[src/rtl/truth_table_sweeper_pkg.sv]
// rtl/truth_table_sweeper_pkg.sv - shared types and helpers for the truth-table sweeper
package cello_tt_pkg;

    typedef enum logic [1:0] {
        IDLE,
        SETTLE,
        SAMPLE,
        DONE
    } state_t;

    localparam int TT_BITS  = 8;
    localparam int N_INPUTS = 3;

    // Cello hex order: combo 000 lands in the MSB, combo 111 in the LSB.
    function automatic logic [2:0] tt_bit_index(input logic [2:0] combo);
        return 3'd7 - combo;
    endfunction

endpackage

[src/rtl/truth_table_sweeper_if.sv]
// rtl/truth_table_sweeper_if.sv - control, status and device-under-test signals of the sweeper
interface truth_table_sweeper_if;
    import cello_tt_pkg::*;

    logic               start;
    logic               abort;
    logic               in1;
    logic               in2;
    logic               in3;
    logic               dut_out;
    logic               busy;
    logic               done;
    logic [TT_BITS-1:0] tt_obs;
    logic               unstable;
    logic               pass;

    modport master (
        output start, abort, dut_out,
        input  in1, in2, in3, busy, done, tt_obs, unstable, pass
    );

    modport slave (
        input  start, abort, dut_out,
        output in1, in2, in3, busy, done, tt_obs, unstable, pass
    );
endinterface

[src/rtl/tt_dwell_timer.sv]
// rtl/tt_dwell_timer.sv - loadable down-counter with zero flag for settle/sample dwell
module tt_dwell_timer #(
    parameter int WIDTH = 3
) (
    input  logic             clk,
    input  logic             rst_n,
    input  logic             load,
    input  logic [WIDTH-1:0] load_val,
    input  logic             dec,
    output logic             zero
);
    logic [WIDTH-1:0] count;

    always_ff @(posedge clk or negedge rst_n) begin
        if (!rst_n) begin
            count <= '0;
        end else if (load) begin
            count <= load_val;
        end else if (dec && count != '0) begin
            count <= count - 1'b1;
        end
    end

    assign zero = (count == '0);
endmodule

[src/rtl/truth_table_sweeper.sv]
// rtl/truth_table_sweeper.sv - drives all 8 input combos, samples the output, checks the truth table
module truth_table_sweeper
    import cello_tt_pkg::*;
#(
    parameter int                 SETTLE_CYCLES = 4,
    parameter int                 SAMPLES       = 3,
    parameter logic [TT_BITS-1:0] EXPECTED_TT   = 8'hBC
) (
    input  logic                  clk,
    input  logic                  rst_n,
    truth_table_sweeper_if.slave  bus
);
    localparam int CNT_MAX     = (SETTLE_CYCLES > SAMPLES) ? SETTLE_CYCLES : SAMPLES;
    localparam int CW          = $clog2(CNT_MAX + 1);
    localparam logic [CW-1:0] SETTLE_LOAD = CW'(SETTLE_CYCLES - 1);
    localparam logic [CW-1:0] SAMPLE_LOAD = CW'(SAMPLES - 1);

    state_t             state;
    logic [2:0]         combo;
    logic               ref_val;
    logic               first_sample;
    logic               timer_load;
    logic [CW-1:0]      timer_val;
    logic               timer_dec;
    logic               timer_zero;
    logic [TT_BITS-1:0] tt_next;
    logic               unstable_next;

    tt_dwell_timer #(.WIDTH(CW)) u_timer (
        .clk      (clk),
        .rst_n    (rst_n),
        .load     (timer_load),
        .load_val (timer_val),
        .dec      (timer_dec),
        .zero     (timer_zero)
    );

    // The sample counter starts at SAMPLES-1, so that value marks the first sample of a combo.
    logic [CW-1:0] sample_left;
    logic          sample_left_zero;
    always_ff @(posedge clk or negedge rst_n) begin
        if (!rst_n)                                       sample_left <= '0;
        else if (timer_load)                              sample_left <= timer_val;
        else if (timer_dec && sample_left != '0)          sample_left <= sample_left - 1'b1;
    end
    assign sample_left_zero = (sample_left == '0);
    assign first_sample     = (sample_left == SAMPLE_LOAD);

    always_comb begin
        timer_load    = 1'b0;
        timer_val     = SETTLE_LOAD;
        timer_dec     = 1'b0;
        tt_next       = bus.tt_obs;
        unstable_next = bus.unstable;
        case (state)
            IDLE: timer_load = bus.start;
            SETTLE: begin
                if (!bus.abort) begin
                    if (timer_zero) begin
                        timer_load = 1'b1;
                        timer_val  = SAMPLE_LOAD;
                    end else begin
                        timer_dec = 1'b1;
                    end
                end
            end
            SAMPLE: begin
                if (!bus.abort) begin
                    if (timer_zero) timer_load = (combo != 3'd7);
                    else            timer_dec  = 1'b1;
                end
                tt_next[tt_bit_index(combo)] = bus.dut_out;
                if (!first_sample && bus.dut_out != ref_val) unstable_next = 1'b1;
            end
            default: ;
        endcase
    end

    always_ff @(posedge clk or negedge rst_n) begin
        if (!rst_n) begin
            state                   <= IDLE;
            combo                   <= 3'd0;
            ref_val                 <= 1'b0;
            {bus.in1, bus.in2, bus.in3} <= 3'b000;
            bus.busy                <= 1'b0;
            bus.done                <= 1'b0;
            bus.tt_obs              <= '0;
            bus.unstable            <= 1'b0;
            bus.pass                <= 1'b0;
        end else begin
            bus.done <= 1'b0;
            case (state)
                IDLE: begin
                    if (bus.start) begin
                        combo                   <= 3'd0;
                        {bus.in1, bus.in2, bus.in3} <= 3'b000;
                        bus.tt_obs              <= '0;
                        bus.unstable            <= 1'b0;
                        bus.pass                <= 1'b0;
                        bus.busy                <= 1'b1;
                        state                   <= SETTLE;
                    end
                end
                SETTLE, SAMPLE: begin
                    if (bus.abort) begin
                        {bus.in1, bus.in2, bus.in3} <= 3'b000;
                        bus.busy                <= 1'b0;
                        bus.pass                <= 1'b0;
                        state                   <= IDLE;
                    end else if (state == SETTLE) begin
                        if (timer_zero) state <= SAMPLE;
                    end else begin
                        if (first_sample) ref_val <= bus.dut_out;
                        bus.unstable <= unstable_next;
                        if (timer_zero) begin
                            bus.tt_obs <= tt_next;
                            if (combo == 3'd7) begin
                                {bus.in1, bus.in2, bus.in3} <= 3'b000;
                                bus.busy <= 1'b0;
                                bus.done <= 1'b1;
                                bus.pass <= (tt_next == EXPECTED_TT) && !unstable_next;
                                state    <= DONE;
                            end else begin
                                combo                   <= combo + 3'd1;
                                {bus.in1, bus.in2, bus.in3} <= combo + 3'd1;
                                state                   <= SETTLE;
                            end
                        end
                    end
                end
                DONE:    state <= IDLE;
                default: state <= IDLE;
            endcase
        end
    end

    logic unused_ok;
    assign unused_ok = sample_left_zero;
endmodule

[src/flat_wrapper.sv]
// flat-port wrapper written by rule: the top's interface ports become plain ports
module truth_table_sweeper_flat import cello_tt_pkg::*;
#(
    parameter int                 SETTLE_CYCLES = 4,
    parameter int                 SAMPLES       = 3,
    parameter logic [TT_BITS-1:0] EXPECTED_TT   = 8'hBC
)
  (clk, rst_n, bus_start, bus_abort, bus_dut_out, bus_in1, bus_in2, bus_in3, bus_busy, bus_done, bus_tt_obs, bus_unstable, bus_pass);
  truth_table_sweeper_if bus_i ();
  input  logic clk;
  input  logic rst_n;
  input wire logic [$bits(bus_i.start)-1:0] bus_start;
  input wire logic [$bits(bus_i.abort)-1:0] bus_abort;
  input wire logic [$bits(bus_i.dut_out)-1:0] bus_dut_out;
  output wire logic [$bits(bus_i.in1)-1:0] bus_in1;
  output wire logic [$bits(bus_i.in2)-1:0] bus_in2;
  output wire logic [$bits(bus_i.in3)-1:0] bus_in3;
  output wire logic [$bits(bus_i.busy)-1:0] bus_busy;
  output wire logic [$bits(bus_i.done)-1:0] bus_done;
  output wire logic [$bits(bus_i.tt_obs)-1:0] bus_tt_obs;
  output wire logic [$bits(bus_i.unstable)-1:0] bus_unstable;
  output wire logic [$bits(bus_i.pass)-1:0] bus_pass;
  assign bus_i.start = bus_start;
  assign bus_i.abort = bus_abort;
  assign bus_i.dut_out = bus_dut_out;
  assign bus_in1 = bus_i.in1;
  assign bus_in2 = bus_i.in2;
  assign bus_in3 = bus_i.in3;
  assign bus_busy = bus_i.busy;
  assign bus_done = bus_i.done;
  assign bus_tt_obs = bus_i.tt_obs;
  assign bus_unstable = bus_i.unstable;
  assign bus_pass = bus_i.pass;
  truth_table_sweeper #(.SETTLE_CYCLES(SETTLE_CYCLES), .SAMPLES(SAMPLES), .EXPECTED_TT(EXPECTED_TT)) u_core (.clk(clk), .rst_n(rst_n), .bus(bus_i));
endmodule
[config.mk]
export PLATFORM = ihp-sg13g2
export DESIGN_NAME = truth_table_sweeper_flat
export DESIGN_NICKNAME = d
export VERILOG_FILES = /design/src/rtl/truth_table_sweeper_pkg.sv /design/src/rtl/truth_table_sweeper_if.sv /design/src/rtl/tt_dwell_timer.sv /design/src/rtl/truth_table_sweeper.sv /design/src/flat_wrapper.sv
export SDC_FILE = /design/constraint.sdc
export NUM_CORES = 1
export LEC_CHECK = 0
export BUFFER_PORTS_ARGS = -buffer_cell sg13g2_buf_2
export CAP_MARGIN = 25
export CORE_MARGIN = 24
export CORE_UTILIZATION = 60
export CTS_BUF_LIST = sg13g2_buf_4 sg13g2_buf_8
export DETAILED_ROUTE_END_ITERATION = 7
export PLACE_DENSITY = 0.83
export SLEW_MARGIN = 20
export SYNTH_ARGS = -nofsm -noshare
export SYNTH_HDL_FRONTEND = slang
export SYNTH_SLANG_ARGS = --single-unit
[constraint.sdc]
create_clock -name clk -period 2.28 [get_ports clk]
set_input_delay 0.228 -clock clk [delete_from_list [all_inputs] [get_ports clk]]
set_output_delay 0.228 -clock clk [all_outputs]
set_load 0.05 [all_outputs]
-- Yosys cells after proc, flatten, opt, wreduce, memory -nomap -nowiden
Index checks and enable logic that the tools add are counted.
- add/sub/neg operators: 4
- order comparisons: 2
- equality and inequality tests: 16
- multiplexer cells: 74
- bitwise gates (word level): 2
- reduce and logical (&&, ||, !) cells: 22
- operators with widths (operator ; number):
    1-bit 2-to-1 mux ; 40
    8-bit 2-to-1 mux ; 5
    3-bit 2-to-1 mux ; 11
    8-bit case mux with 2 select lines ; 1
    2-bit 2-to-1 mux ; 6
    1-bit case mux with 2 select lines ; 6
    4-bit AND reduction ; 3
    5-bit AND reduction ; 2
    8-bit bitwise mux ; 1
    8-bit == test, second input constant ; 1
    2-bit != test, second input constant ; 4
    3-bit by 1-bit != test with 1-bit output, second input constant ; 2
    3-bit != test, second input constant ; 2
    2-bit case mux with 3 select lines ; 1
    3-bit case mux with 2 select lines ; 1
    6-bit AND reduction ; 1
    2-bit nonzero test ; 3
    3-bit nonzero test ; 2
    3-bit by 1-bit subtractor with 3-bit output, second input constant ; 2
    1-bit logical AND ; 5
    2-bit == test, second input constant ; 2
    3-bit by 4-bit less-than comparator with 1-bit output, second input constant ; 1
    3-bit by 1-bit adder with 3-bit output, second input constant ; 1
    1-bit demux with 3-bit select ; 1
    other kinds (14) ; 16
- register bits: 27
- input port bits: 5
- output and inout bits: 15
- logic and storage cells: 133

-- Logic depth before layout (Yosys ltp)
Gate-level depths: netlist of the first run.
- word-level depth: 14
- gate-level depth with buffers: 7
- gate-level depth less buffers: 5

-- Hierarchy
A second synthesis of the first run with hierarchy kept.
- cell total of the unflattened synthesis: 203
- area total of the unflattened synthesis: 2991.8 sq um
- modules (own cells, without submodules) (module ; instances ; cells an instance ; area an instance (sq um)):
    truth_table_sweeper ; 1 ; 186 ; 2696.1
    tt_dwell_timer ; 1 ; 17 ; 295.7

-- Worst setup path after synthesis of the first run
OpenSTA, ideal clock, no wires.
- kind: input port to flip-flop
- start point: input port bus_abort
- end point: register, netlist name u_core.bus.tt_obs[1]
- setup time: 129 ps
- data arrival time: 1039 ps
- setup slack: 1113 ps
- stages: 6
- path buffers: 1
- path through: nor4_2 -> nand2_2 -> a21o_1 -> buf_4 -> or3_1 -> o21ai_1
- cells in the longest elaborated chain, start to end: 2
- ends and longest elaborated chain (what ; line ; text):
    from (decl) ; flat_wrapper.sv:13 ; input wire logic [$bits(bus_i.abort)-1:0] bus_abort;
    2-bit != test (no source line) ; -- ;
    5-bit AND reduction (no source line) ; -- ;
Every way passes these cells.
A chain may end at the register's enable or synchronous reset.

-- Worst setup path in the final report of the first run
- start point: register u_core.state[1]
- end point: register, netlist name u_core.bus.pass
- cells in the longest elaborated chain, start to end: 9
- elaborated cells on any way between the ends: 20
- ends and longest elaborated chain (what ; line ; text):
    from (decl) ; truth_table_sweeper.sv:18 ; state_t state;
    from (signal assigned) ; truth_table_sweeper.sv:81 ; state <= IDLE;
    from (signal assigned) ; truth_table_sweeper.sv:101 ; state <= SETTLE;
    from (signal assigned) ; truth_table_sweeper.sv:109 ; state <= IDLE;
    2-bit == test ; truth_table_sweeper.sv:55, truth_table_sweeper.sv:92 ;
    8-bit 2-to-1 mux / 1-bit 2-to-1 mux (equally long branches) ; truth_table_sweeper.sv:55 ; case (state)
    8-bit == test / 1-bit zero test (equally long branches) ; truth_table_sweeper.sv:121 ; bus.pass <= (tt_next == EXPECTED_TT) && !unstable_next;
    1-bit logical AND ; truth_table_sweeper.sv:121 ;
    1-bit 2-to-1 mux ; truth_table_sweeper.sv:117 ; if (combo == 3'd7) begin
    1-bit 2-to-1 mux ; truth_table_sweeper.sv:115 ; if (timer_zero) begin
    1-bit 2-to-1 mux ; truth_table_sweeper.sv:110 ; end else if (state == SETTLE) begin
    1-bit 2-to-1 mux ; truth_table_sweeper.sv:105 ; if (bus.abort) begin
    1-bit case mux with 2 select lines ; truth_table_sweeper.sv:92 ; case (state)
Several ways; a longest one is shown, not always the timed one. The select of a mux whose other input is x is not followed.

==> out/qor.tcl, run 1 <==
set qor(port_buffers) 19
set qor(die_w_um) 120
set qor(post-synth-top-area-cell) {sg13g2_dfrbpq_1}
set qor(ant_nets) 0
set qor(r2r_end) {u_core.bus.pass}
set qor(finalNetCount) 238
set qor(critical_path.n_buffers_inverters) 1
set qor(synth_area_leaders) {sg13g2_dfrbpq_1 43%, sg13g2_o21ai_1 8.9%, sg13g2_a21oi_1 5.6%}
set qor(final_layout_size_suffix_gt1_frac) 0.121
set qor(endpoint_kind) {flop}
set qor(grtUsageTotal) 0.0574
set qor(most_instantiated_flip_flop_cell_in_the_synthesis_netlist) {sg13g2_dfrbpq_1}
set qor(tapcell.inserted) 0
set qor(clock_tree.htree_level_count) 2
set qor(cp-start-kind) {flop}
set qor(insertion_delay_ns) 0.20
set qor(cts_tree) {done}
set qor(cp_max_fo) 7
set qor(final_min_period_over_clock_period) 0.639
set qor(postSynthNetCount) 208
set qor(clock-root-buffer) {sg13g2_buf_4}
set qor(antenna_found_initial) 0
set qor(hold_path_class) {in -> async}
set qor(num_vias) 1594
set qor(first_pass_iters) 4
set qor(finalSetupTns_ns) 0
set qor(path_class) {reg -> reg}
set qor(ir_worst_vdd_v) 0.00212
set qor(nFillCells) 248
set qor(synth_area_per_cell_um2) 15.1
set qor(place_ws_ns) 0.835
set qor(outcome) {finished, final reports clean}
set qor(fp.dieArea_um2) 14300
set qor(via_per_inst) 6.87
set qor(multi_input_area_um2) 1520
set qor(cell_types_with_the_highest_counts_after_synthesis) {30 x sg13g2_o21ai_1, 27 x sg13g2_dfrbpq_1, 19 x sg13g2_a21oi_1}
set qor(final.min_clock_period_ns) 1.46
set qor(fp.dieH_um) 120
set qor(max-cap-violations) 0
set qor(ys_seq_elements) 27
set qor(synth_top_cell_area_share) 0.431
set qor(crit_path_cell_trace) {buf_1 -> nand2b_1 -> nor2_1 -> mux2_1 -> a221oi_1 -> a21o_1}
set qor(io_pins) 20
set qor(number_of_max_fanout_violations_in_the_final_report) 0
set qor(yosysUniqueCellTypes) 32
set qor(clock_sink_count) 27
set qor(cts.repair_timing.setup_buffer_count) 0
set qor(timing.final.setup_violations) 0
set qor(syn-cell-area_um2) 3070
set qor(final_wtd_congestion) 0.491
set qor(count_of_routing_violations_after_the_opening_detailed_route_iteration) 170
set qor(grt-ovfl-total) 0
set qor(ys_warn_count) 1
set qor(grt_max_degree) 9
set qor(power.total_uw) 965
set qor(drv_slew) 0
set qor(maxClockFrequency_mhz) 686
set qor(tritoncts.num_buffers) 5
set qor(drt-total-wl_mm) 5.72
set qor(final_critical_path_setup_slack_ns) 0.823
set qor(vias_in_the_first_global_route) 1514
set qor(rsz0062_at_grt) {no}
set qor(wl_per_cell_um) 24.7
set qor(number_of_hold_slack_violations_in_the_final_timing_report) 0
set qor(clk_pin_slew_worst_paths_ns) 0.05
set qor(total_of_cells_resized_after_clock_tree_synthesis) 0
set qor(max-slew-margin-rel) 0.860
set qor(core-area_um2) 4830
set qor(critical_path_arrival_ns) 1.54
set qor(r2r_start) {u_core.state[1]}
set qor(r2r_setup_slack_ns) 0.82
set qor(cpMaxStageDelayCell) {sg13g2_dfrbpq_1}
set qor(powerDensity_nw_per_um2) 297
set qor(yosys.cell_count.top_type) {sg13g2_o21ai_1}
set qor(max-clock-path-buffers) 2
set qor(place.detailed.hpwl_mm) 4.53
set qor(critical_path.top_delay_family) {simple AND/OR/NAND/NOR gates}
set qor(area.growth.synth_to_final_pct) 5.97
set qor(detail_route.drc_violations) 0
set qor(worst_slew_pin_slew_ns) 0.351
set qor(power.static_leakage_nw) 113
set qor(critPathMaxStageDelay_ns) 0.26
set qor(critPathRequiredTime_ns) 2.36
set qor(whs_ns) 0.253
set qor(synthesis.instances) 203
set qor(insertedDiodeCount) 0
set qor(floorplan.rows) 18
set qor(cts-hold-fix-buffers) 0
set qor(synth-seq-area-share) 0.431
set qor(first_pass_grt_wire_length_mm) 9.30
set qor(initial_utilization) 0.635
set qor(regArea_um2) 1320
set qor(reg2regPathDepth) 6
set qor(worst_clock_skew_ns) 0.00404
## metrics by stage
step            util  area (µm²)  std cells
3_3_place_gp   0.657        3170        226
4_1_cts        0.673        3250        232
6_report       0.673        3250        232
2_1_floorplan      -        3070        203
5_1_grt        0.673        3250        232
3_5_place_dp   0.657        3170        226
## state kept, by name (all words and copies together), names as in the netlist
name and flops:
u_core.bus.busy 1, u_core.bus.tt_obs 8, u_core.combo 3, u_core.u_timer.count 3, u_core.bus.in1 1, u_core.bus.in2 1
u_core.ref_val 1, u_core.bus.pass 1, u_core.bus.in3 1, u_core.sample_left 3, u_core.bus.done 1, u_core.bus.unstable 1
u_core.state 2
## layout make-up
type,count,area share
multi-input cells,156,0.467
flip-flops and latches,27,0.407
repair buffers,35,0.0887
clock buffers,5,0.0223
inverters,8,0.0134
clock inverters,1,0.00167
## cells in the final DEF, fill, tap and decap left out, types with 2 or more instances in the layout
cell type        Yosys  final
sg13g2_a221oi_1      2      2
sg13g2_xor2_1        2      2
sg13g2_dfrbpq_1     27     27
sg13g2_nand3b_1      3      3
sg13g2_inv_1         8      9
sg13g2_nand2_1      18     18
sg13g2_nand2b_1     12     12
sg13g2_mux2_1        3      3
sg13g2_buf_4         2      5
sg13g2_a21o_1        4      4
sg13g2_xnor2_1       3      3
sg13g2_nor2_1       12     12
sg13g2_nor2b_1       6      6
sg13g2_a21oi_1      19     19
sg13g2_buf_2         0     19
sg13g2_nand3_1       4      4
sg13g2_or2_1         4      4
sg13g2_nor3_1       12     12
sg13g2_o21ai_1      30     30
sg13g2_or3_1         2      2
sg13g2_nor4_1        7      7
sg13g2_buf_1         5     16
sg13g2_and2_1        4      4
## report_power, final
part	internal (mW)	switching, mW	total (mW)
clock network	0.0824	0.0961	0.179
logic	0.0420	0.0672	0.109
registers	0.660	0.0169	0.677
## how the worst max path moves through the flow
stage | cells after the start | start | end | slack (ns)
after floorplan | 6 | bus_abort | u_core.bus.tt_obs[1] | 1.11
after global placement | 6 | bus_abort | u_core.bus.tt_obs[1] | 0.84
after detailed placement | 5 | bus_abort | u_core.sample_left[1] | 0.84
after CTS | 6 | u_core.state[1] | u_core.bus.pass | 0.87
after global routing | 5 | u_core.combo[0] | u_core.sample_left[1] | 0.74
final | 6 | u_core.state[1] | u_core.bus.pass | 0.82
## cells by family after synthesis
logic type,after synthesis,share of synthesized area
and+or+nand+nor,92,0.279
AOI/OAI and AO/OA,56,0.174
DFF,27,0.431
buffers and inverters,20,0.0739
xor gates and xnor gates,5,0.0237
muxes,3,0.0177
## layer usage
metal	vias up	global-route usage	wire length, µm
Metal1	787	-	-
Metal2	724	0.152	2910
Metal3	81	0.0854	2480
Metal4	2	0	328
Metal5	-	0	2
(Power assumes the default switching activity.)
==> inputs of run 2 (changes only) <==
==> constraint.sdc (replaced) <==
create_clock -name clk -period 1.5 [get_ports clk]
set_input_delay 0.15 -clock clk [delete_from_list [all_inputs] [get_ports clk]]
set_output_delay 0.15 -clock clk [all_outputs]
set_load 0.05 [all_outputs]
==> run 2 against run 1 <==
Net effect:
- routed wire length grew 3.2%
- hold slack lost 0.089 ns
- sequential power increased by 52%
- via count up 1.1%
- total power is 53% higher
- core utilization increased by 0.94 points
- cell area grew 1.4%
- worst setup slack lost 0.67 ns
- critical path depth decreased by 1
- cell count increased by 2.6%
- flip-flop and latch count did not move
==> out/qor.tcl, run 2 (synthesis gave the netlist of run 1 again) <==
set qor(pwr-share-comb) 0.115 ;# was 0.113
set qor(first_pass_grt_wire_length_mm) 9.83 ;# was 9.30 mm
set qor(floorplan.rows) 18 ;# unchanged
set qor(first_pass_iters) 4 ;# unchanged
set qor(clock-root-buffer) {sg13g2_buf_4} ;# unchanged
set qor(post-route-util) 0.682 ;# was 0.673
set qor(power.static_leakage_nw) 109 ;# was 113 nW
set qor(timing.final.setup_violations) 0 ;# unchanged
set qor(area.growth.synth_to_final_pct) 7.45 ;# was 5.97%
set qor(switching_power_uw) 281 ;# was 180 µW
set qor(powerDensity_nw_per_um2) 448 ;# was 297 nW/µm²
set qor(number_of_max_fanout_violations_in_the_final_report) 0 ;# unchanged
set qor(total_of_cells_resized_after_clock_tree_synthesis) 0 ;# unchanged
set qor(clock_sink_count) 27 ;# unchanged
set qor(cts-hold-fix-buffers) 0 ;# unchanged
set qor(final_wtd_congestion) 0.494 ;# was 0.491
set qor(io_pins) 20 ;# unchanged
set qor(num_vias) 1612 ;# was 1,594
set qor(nFillCells) 247 ;# was 248
set qor(registers.top_by_ff_count) {u_core.bus.tt_obs} ;# unchanged
set qor(port_buffers) 19 ;# unchanged
set qor(swShare) 0.190 ;# was 0.187
set qor(maxClockFrequency_mhz) 744 ;# was 686 MHz
set qor(tritoncts.num_buffers) 5 ;# unchanged
set qor(drt-total-wl_mm) 5.90 ;# was 5.72 mm
set qor(place_ws_ns) 0.159 ;# was 0.835 ns
set qor(final_critical_path_setup_slack_ns) 0.157 ;# was 0.823 ns
set qor(worst_slew_pin_slew_ns) 0.264 ;# was 0.351 ns
set qor(seq_power_share) 0.696 ;# was 0.702
set qor(initial_utilization) 0.635 ;# unchanged
set qor(r2r_start) {u_core.combo[0]} ;# was u_core.state[1]
set qor(final_layout_size_suffix_gt1_frac) 0.122 ;# was 0.121
set qor(critPathMaxStageDelay_ns) 0.28 ;# was 0.26 ns
set qor(endpoint_kind) {flop} ;# unchanged
set qor(cp-start-kind) {flop} ;# unchanged
set qor(grt-ovfl-total) 0 ;# unchanged
set qor(insertion_delay_ns) 0.20 ;# about the same
set qor(final.min_clock_period_ns) 1.34 ;# was 1.46 ns
set qor(critPathRequiredTime_ns) 1.59 ;# was 2.36 ns
set qor(hold_path_class) {in -> async} ;# unchanged
set qor(cts_tree) {done} ;# unchanged
set qor(intPower_mw) 1.20 ;# was 785 µW
set qor(count_of_routing_violations_after_the_opening_detailed_route_iteration) 102 ;# was 170
set qor(cpMaxStageDelayCell) {sg13g2_dfrbpq_1} ;# unchanged
set qor(tapcell.inserted) 0 ;# unchanged
set qor(path_class) {reg -> reg} ;# unchanged
set qor(fp.dieH_um) 120 ;# unchanged
set qor(fp.dieArea_um2) 14300 ;# unchanged
set qor(drv_slew) 0 ;# unchanged
set qor(die_w_um) 120 ;# unchanged
set qor(ir_worst_vdd_v) 0.00592 ;# was 0.00212 V
set qor(cts.repair_timing.setup_buffer_count) 0 ;# unchanged
set qor(max-cap-violations) 0 ;# unchanged
set qor(wl_per_cell_um) 24.8 ;# was 24.7 µm
set qor(beginning_of_the_critical_path) {u_core.combo[0]} ;# was u_core.state[1]
set qor(rsz0062_at_grt) {no} ;# unchanged
set qor(max-slew-margin-rel) 0.895 ;# was 0.860
set qor(detail_route.drc_violations) 0 ;# unchanged
set qor(layout_commonest_cell) {sg13g2_o21ai_1} ;# unchanged
set qor(max-clock-path-buffers) 2 ;# unchanged
set qor(layout_common_cells) {30 x sg13g2_o21ai_1, 27 x sg13g2_dfrbpq_1, 21 x sg13g2_buf_1} ;# was 30 x sg13g2_o21ai_1, 27 x sg13g2_dfrbpq_1, 19 x sg13g2_a21oi_1, 19 x sg13g2_buf_2, 18 x sg13g2_nand2_1
set qor(insertedDiodeCount) 0 ;# unchanged
set qor(clk_pin_slew_worst_paths_ns) 0.05 ;# about the same
set qor(worst_clock_skew_ns) 0.00444 ;# was 0.00404 ns
set qor(regArea_um2) 1320 ;# unchanged
set qor(multi_input_area_um2) 1520 ;# unchanged
set qor(outcome) {finished, final reports clean} ;# unchanged
set qor(power.share.clock) 0.189 ;# was 0.185
set qor(finalNetCount) 244 ;# was 238
set qor(number_of_hold_slack_violations_in_the_final_timing_report) 0 ;# unchanged
set qor(place.detailed.hpwl_mm) 4.70 ;# was 4.53 mm
set qor(via_per_inst) 6.77 ;# was 6.87
set qor(final_min_period_over_clock_period) 0.895 ;# was 0.639
set qor(core-area_um2) 4830 ;# unchanged
set qor(finalNonFillerCells) 238 ;# was 232
set qor(antenna_found_initial) 0 ;# unchanged
set qor(grtUsageTotal) 0.0606 ;# was 0.0574
set qor(cp_max_fo) 8 ;# was 7
set qor(ant_nets) 0 ;# unchanged
set qor(flip_flop_count_of_the_largest_register_all_copies_and_words_added) 8 ;# unchanged
set qor(dp_cells) 231 ;# was 226
set qor(grt_max_degree) 9 ;# unchanged
set qor(clock_tree.htree_level_count) 2 ;# unchanged
set qor(critical_path_arrival_ns) 1.43 ;# was 1.54 ns
set qor(finalSetupTns_ns) 0 ;# unchanged
set qor(crit_path_cell_trace) {inv_1 -> nor2_1 -> mux2_1 -> a221oi_1 -> a21o_1} ;# was buf_1 -> nand2b_1 -> nor2_1 -> mux2_1 -> a221oi_1 -> a21o_1
set qor(vias_in_the_first_global_route) 1577 ;# was 1,514
==> run 2: metal layers <==
metal	vias to the layer above	global-route usage	routed length, µm
Metal1	805	-	-
Metal2	713	0.152	2890
Metal3	88	0.0945	2600
Metal4	6	0.000333	346
Metal5	-	0.00206	58
==> run 2: worst paths after layout <==
| path | endpoint | slack [ns] | cells after the start |
|---|---|---|---|
| worst min register to register | u_core.bus.in2 | 0.28 | 2 |
| min in group clk | u_core.ref_val | 0.21 | 2 |
| worst max-delay path | u_core.bus.pass | 0.16 | 5 |
| worst max register to register | u_core.bus.pass | 0.16 | 5 |
| worst min-delay path | u_core.ref_val | 0.16 | 1 |
| max in group asynchronous | u_core.bus.in1 | 0.90 | 3 |
==> run 2: final cells by class <==
type,instances,area share
multi-input cells,156,0.461
flip-flops and latches,27,0.401
repair buffers,41,0.101
clock buffers,5,0.0220
inverters,8,0.0132
clock inverters,1,0.00165
==> run 2: critical path, delay by kind of cell (launching register included) <==
family | cells | cell delay, ns
buffers and inverters | 1 | 0.15
and+or+nand+nor | 1 | 0.23
DFF | 1 | 0.28
muxes | 1 | 0.21
AOI/OAI and AO/OA | 2 | 0.36
==> run 2: metrics by stage <==
stage | cell area [µm²] | hold slack (ns) | power [mW]
2_1_floorplan | 3070 | 0.247 | 1.16
3_3_place_gp | 3210 | 0.271 | 1.20
3_5_place_dp | 3210 | 0.275 | 1.21
4_1_cts | 3290 | 0.166 | 1.48
5_1_grt | 3300 | 0.165 | 1.53
6_report | 3300 | 0.164 | 1.48
==> run 2: power by group through the flow <==
stage / clock [mW] / sequential, mW / combinational (mW)
final: 0.279 / 1.03 / 0.169
after global routing: 0.309 / 1.03 / 0.188
after CTS: 0.282 / 1.03 / 0.168
after detailed placement: 0 / 1.04 / 0.166
after global placement: 0 / 1.04 / 0.161
after floorplan: 0 / 1.04 / 0.117
==> inputs of run 3 (changes only) <==
--- a/config.mk
+++ b/config.mk
@@ -15,4 +15,5 @@
 export SLEW_MARGIN = 20
 export SYNTH_ARGS = -nofsm -noshare
 export SYNTH_HDL_FRONTEND = slang
+export SYNTH_HIERARCHICAL = 1
 export SYNTH_SLANG_ARGS = --single-unit
==> run 3 against run 2 <==
Net effect:
- worst setup slack worse by 0.038 ns
- synthesized cell count stayed put
- flip-flop and latch count stayed put
- register-to-register slack worse by 0.04 ns
- sequential share of layout area is 0.36 points higher
- critical path type unchanged
- critical endpoint is now u_core/bus.tt_obs[2]
- largest cell class unchanged
- via count is 1.2% lower
- clock skew is 0.0020 ns lower
- hold slack worse by 0.027 ns
- core utilization is 0.14 points lower
- highest routed layer is now Metal4
- clock power is 3% lower
- largest power group unchanged
==> out/qor.tcl, run 3 <==
set qor(max-clock-path-buffers) 2 ;# unchanged
set qor(final_wtd_congestion) 0.489 ;# was 0.494
set qor(critPathRequiredTime_ns) 1.59 ;# about the same
set qor(tapcell.inserted) 0 ;# unchanged
set qor(power.total_mw) 1.89 ;# was 1.48 mW
set qor(insertion_delay_ns) 0.20 ;# about the same
set qor(vias_in_the_first_global_route) 1483 ;# was 1,577
set qor(swShare) 0.251 ;# was 0.190
set qor(cell_types_with_the_highest_counts_after_synthesis) {27 x sg13g2_dfrbpq_1, 25 x sg13g2_o21ai_1, 17 x sg13g2_nand2_1} ;# was 30 x sg13g2_o21ai_1, 27 x sg13g2_dfrbpq_1, 19 x sg13g2_a21oi_1
set qor(postSynthNetCount) 208 ;# unchanged
set qor(powerDensity_nw_per_um2) 578 ;# was 448 nW/µm²
set qor(regArea_um2) 1320 ;# unchanged
set qor(die_w_um) 119 ;# was 120 µm
set qor(grt-ovfl-total) 0 ;# unchanged
set qor(insertedDiodeCount) 0 ;# unchanged
set qor(multi_input_area_um2) 1460 ;# was 1520 µm²
set qor(io_pins) 20 ;# unchanged
set qor(outcome) {finished, final reports clean} ;# unchanged
set qor(first_pass_grt_wire_length_mm) 9.12 ;# was 9.83 mm
set qor(layout_common_cells) {27 x sg13g2_dfrbpq_1, 25 x sg13g2_o21ai_1, 21 x sg13g2_buf_2} ;# was 30 x sg13g2_o21ai_1, 27 x sg13g2_dfrbpq_1, 21 x sg13g2_buf_1
set qor(final.min_clock_period_ns) 1.38 ;# was 1.34 ns
set qor(core-area_um2) 4800 ;# was 4830 µm²
set qor(fp.dieH_um) 119 ;# was 120 µm
set qor(switching_power_uw) 474 ;# was 281 µW
set qor(wl_per_cell_um) 23.8 ;# was 24.8 µm
set qor(count_of_routing_violations_after_the_opening_detailed_route_iteration) 143 ;# was 102
set qor(finalNetCount) 242 ;# was 244
set qor(total_of_cells_resized_after_clock_tree_synthesis) 0 ;# unchanged
set qor(antenna_found_initial) 0 ;# unchanged
set qor(layout_commonest_cell) {sg13g2_dfrbpq_1} ;# was sg13g2_o21ai_1
set qor(rsz0062_at_grt) {no} ;# unchanged
set qor(nFillCells) 255 ;# was 247
set qor(yosys.cell_count.top_type) {sg13g2_dfrbpq_1} ;# was sg13g2_o21ai_1
set qor(clock-root-buffer) {sg13g2_buf_4} ;# unchanged
set qor(finalSetupTns_ns) 0 ;# unchanged
set qor(power.static_leakage_nw) 107 ;# was 109 nW
set qor(r2r_setup_slack_ns) 0.12 ;# was 0.16 ns
set qor(ys_seq_elements) 27 ;# unchanged
set qor(critical_path_arrival_ns) 1.47 ;# was 1.43 ns
set qor(num_vias) 1592 ;# was 1,612
set qor(synth_area_leaders) {sg13g2_dfrbpq_1 44%, sg13g2_o21ai_1 7.6%, sg13g2_nand2_1 4.1%} ;# was sg13g2_dfrbpq_1 43%, sg13g2_o21ai_1 8.9%, sg13g2_a21oi_1 5.6%
set qor(clock_sink_count) 27 ;# unchanged
set qor(number_of_hold_slack_violations_in_the_final_timing_report) 0 ;# unchanged
set qor(grtUsageTotal) 0.0569 ;# was 0.0606
set qor(cts_tree) {done} ;# unchanged
set qor(endpoint_kind) {flop} ;# unchanged
set qor(clock_tree.htree_level_count) 2 ;# unchanged
set qor(yosysUniqueCellTypes) 31 ;# was 32
set qor(synth_area_per_cell_um2) 14.7 ;# was 15.1 µm²
set qor(area.growth.synth_to_final_pct) 9.22 ;# was 7.45%
set qor(grt_max_degree) 9 ;# unchanged
set qor(cts.repair_timing.setup_buffer_count) 0 ;# unchanged
set qor(registers.top_by_ff_count) {u_core/bus.tt_obs} ;# was u_core.bus.tt_obs
set qor(ant_nets) 0 ;# unchanged
set qor(ys_warn_count) 5 ;# was 1
set qor(cp_max_fo) 8 ;# unchanged
set qor(place.detailed.hpwl_mm) 4.44 ;# was 4.70 mm
set qor(port_buffers) 19 ;# unchanged
set qor(path_class) {reg -> reg} ;# unchanged
set qor(via_per_inst) 6.75 ;# was 6.77
set qor(pwr-share-comb) 0.229 ;# was 0.115
set qor(seq_power_share) 0.627 ;# was 0.696
set qor(initial_utilization) 0.623 ;# was 0.635
set qor(ir_worst_vdd_v) 0.00511 ;# was 0.00592 V
set qor(synth_top_cell_area_share) 0.442 ;# was 0.431
set qor(power.share.clock) 0.144 ;# was 0.189
set qor(maxClockFrequency_mhz) 724 ;# was 744 MHz
set qor(flip_flop_count_of_the_largest_register_all_copies_and_words_added) 8 ;# unchanged
set qor(synth-seq-area-share) 0.442 ;# was 0.431
set qor(max-slew-margin-rel) 0.898 ;# was 0.895
set qor(worst_clock_skew_ns) 0.00241 ;# was 0.00444 ns
set qor(drt-total-wl_mm) 5.62 ;# was 5.90 mm
set qor(fp.dieArea_um2) 14100 ;# was 14,300 µm²
set qor(intPower_mw) 1.41 ;# was 1.20 mW
set qor(tritoncts.num_buffers) 5 ;# unchanged
set qor(syn-cell-area_um2) 2990 ;# was 3070 µm²
set qor(clk_pin_slew_worst_paths_ns) 0.05 ;# about the same
set qor(floorplan.rows) 18 ;# unchanged
set qor(synthesis.instances) 203 ;# unchanged
set qor(cp-start-kind) {flop} ;# unchanged
set qor(final_min_period_over_clock_period) 0.921 ;# was 0.895
set qor(timing.final.setup_violations) 0 ;# unchanged
set qor(post-synth-top-area-cell) {sg13g2_dfrbpq_1} ;# unchanged
set qor(first_pass_iters) 4 ;# unchanged
set qor(worst_slew_pin_slew_ns) 0.255 ;# was 0.264 ns
set qor(drv_slew) 0 ;# unchanged
set qor(max-cap-violations) 0 ;# unchanged
set qor(most_instantiated_flip_flop_cell_in_the_synthesis_netlist) {sg13g2_dfrbpq_1} ;# unchanged
set qor(number_of_max_fanout_violations_in_the_final_report) 0 ;# unchanged
set qor(cts-hold-fix-buffers) 0 ;# unchanged
set qor(final_layout_size_suffix_gt1_frac) 0.131 ;# was 0.122
set qor(hold_path_class) {in -> reg} ;# was in -> async
set qor(detail_route.drc_violations) 0 ;# unchanged
## run 3: cell count changes after synthesis, moves of 3 or more
cell             change
sg13g2_inv_1         +7
sg13g2_a21oi_1       -6
sg13g2_o21ai_1       -5
sg13g2_a21o_1        +4
sg13g2_nor4_1        -4
sg13g2_a22oi_1       +3
sg13g2_buf_2         +3
sg13g2_buf_8         -3
sg13g2_nand2b_1      -3
sg13g2_nand3_1       +3
sg13g2_nor2b_2       +3
sg13g2_or4_1         +3
## run 3: final cells by class
cell class                      count  share of cell area
Clock buffer                        5              0.0222
Sequential cell                    27               0.405
Multi-Input combinational cell    148               0.445
Tie cell                            2             0.00444
Clock inverter                      1             0.00167
Timing Repair Buffer               38              0.0961
Inverter                           15              0.0255
## run 3: stage by stage
step | setup slack [ns] | cell area (µm²) | cells | utilization | hold WS, ns
floorplan | 0.167 | 2990 | 203 | - | 0.206
global placement | 0.182 | 3190 | 230 | 0.664 | 0.273
detailed placement | 0.126 | 3190 | 230 | 0.664 | 0.278
CTS | 0.114 | 3260 | 236 | 0.680 | 0.135
global route | 0.0134 | 3270 | 236 | 0.681 | 0.142
finish | 0.119 | 3270 | 236 | 0.681 | 0.136
## run 3: power groups by stage
stage / registers (mW) / logic [mW] / clock network [mW]
finish: 1.18 / 0.433 / 0.272
global route: 1.19 / 0.482 / 0.309
CTS: 1.18 / 0.425 / 0.280
detailed placement: 1.20 / 0.423 / 0
global placement: 1.19 / 0.406 / 0
floorplan: 1.19 / 0.310 / 0
## run 3: logic make-up (layout without fill, tap and decap cells)
family                 after synthesis  after routing  synth area share
AO/OA/AOI/OAI                       54             54             0.183
XOR/XNOR                             4              4            0.0194
other                                2              2           0.00485
multiplexers                         3              3            0.0182
buffers and inverters               26             59            0.0667
AND/OR/NAND/NOR                     87             87             0.266
flip-flops                          27             27             0.442
## run 3: path summary, 6_finish.rpt
path,start,to,cells past startpoint
min in group asynchronous,rst_n,u_core/bus.tt_obs[3],1
max in group asynchronous,rst_n,u_core/state[1],2
min reg2reg,u_core/bus.in3,u_core/bus.in3,2
min,bus_abort,u_core/state[1],2
max,u_core/u_timer/count[1],u_core/bus.tt_obs[2],8
max reg2reg,u_core/u_timer/count[1],u_core/bus.tt_obs[2],8
## run 3: worst max-delay path, stage by stage, from the launching register on
cell	delay [ns]
sg13g2_dfrbpq_1	0.22
sg13g2_nor3_1	0.13
sg13g2_buf_1	0.13
sg13g2_nand3b_1	0.14
sg13g2_a21oi_1	0.23
sg13g2_buf_2	0.19
sg13g2_o21ai_1	0.06
sg13g2_a22oi_1	0.12
sg13g2_inv_1	0.05
## run 3: metal layers
layer,share of wire,vias up,GRT usage,wire length [µm]
Metal1,-,791,-,-
Metal2,0.52,717,0.152,2900
Metal3,0.42,84,0.0819,2350
Metal4,0.066,0,0.00337,373
Metal5,0,-,0,0
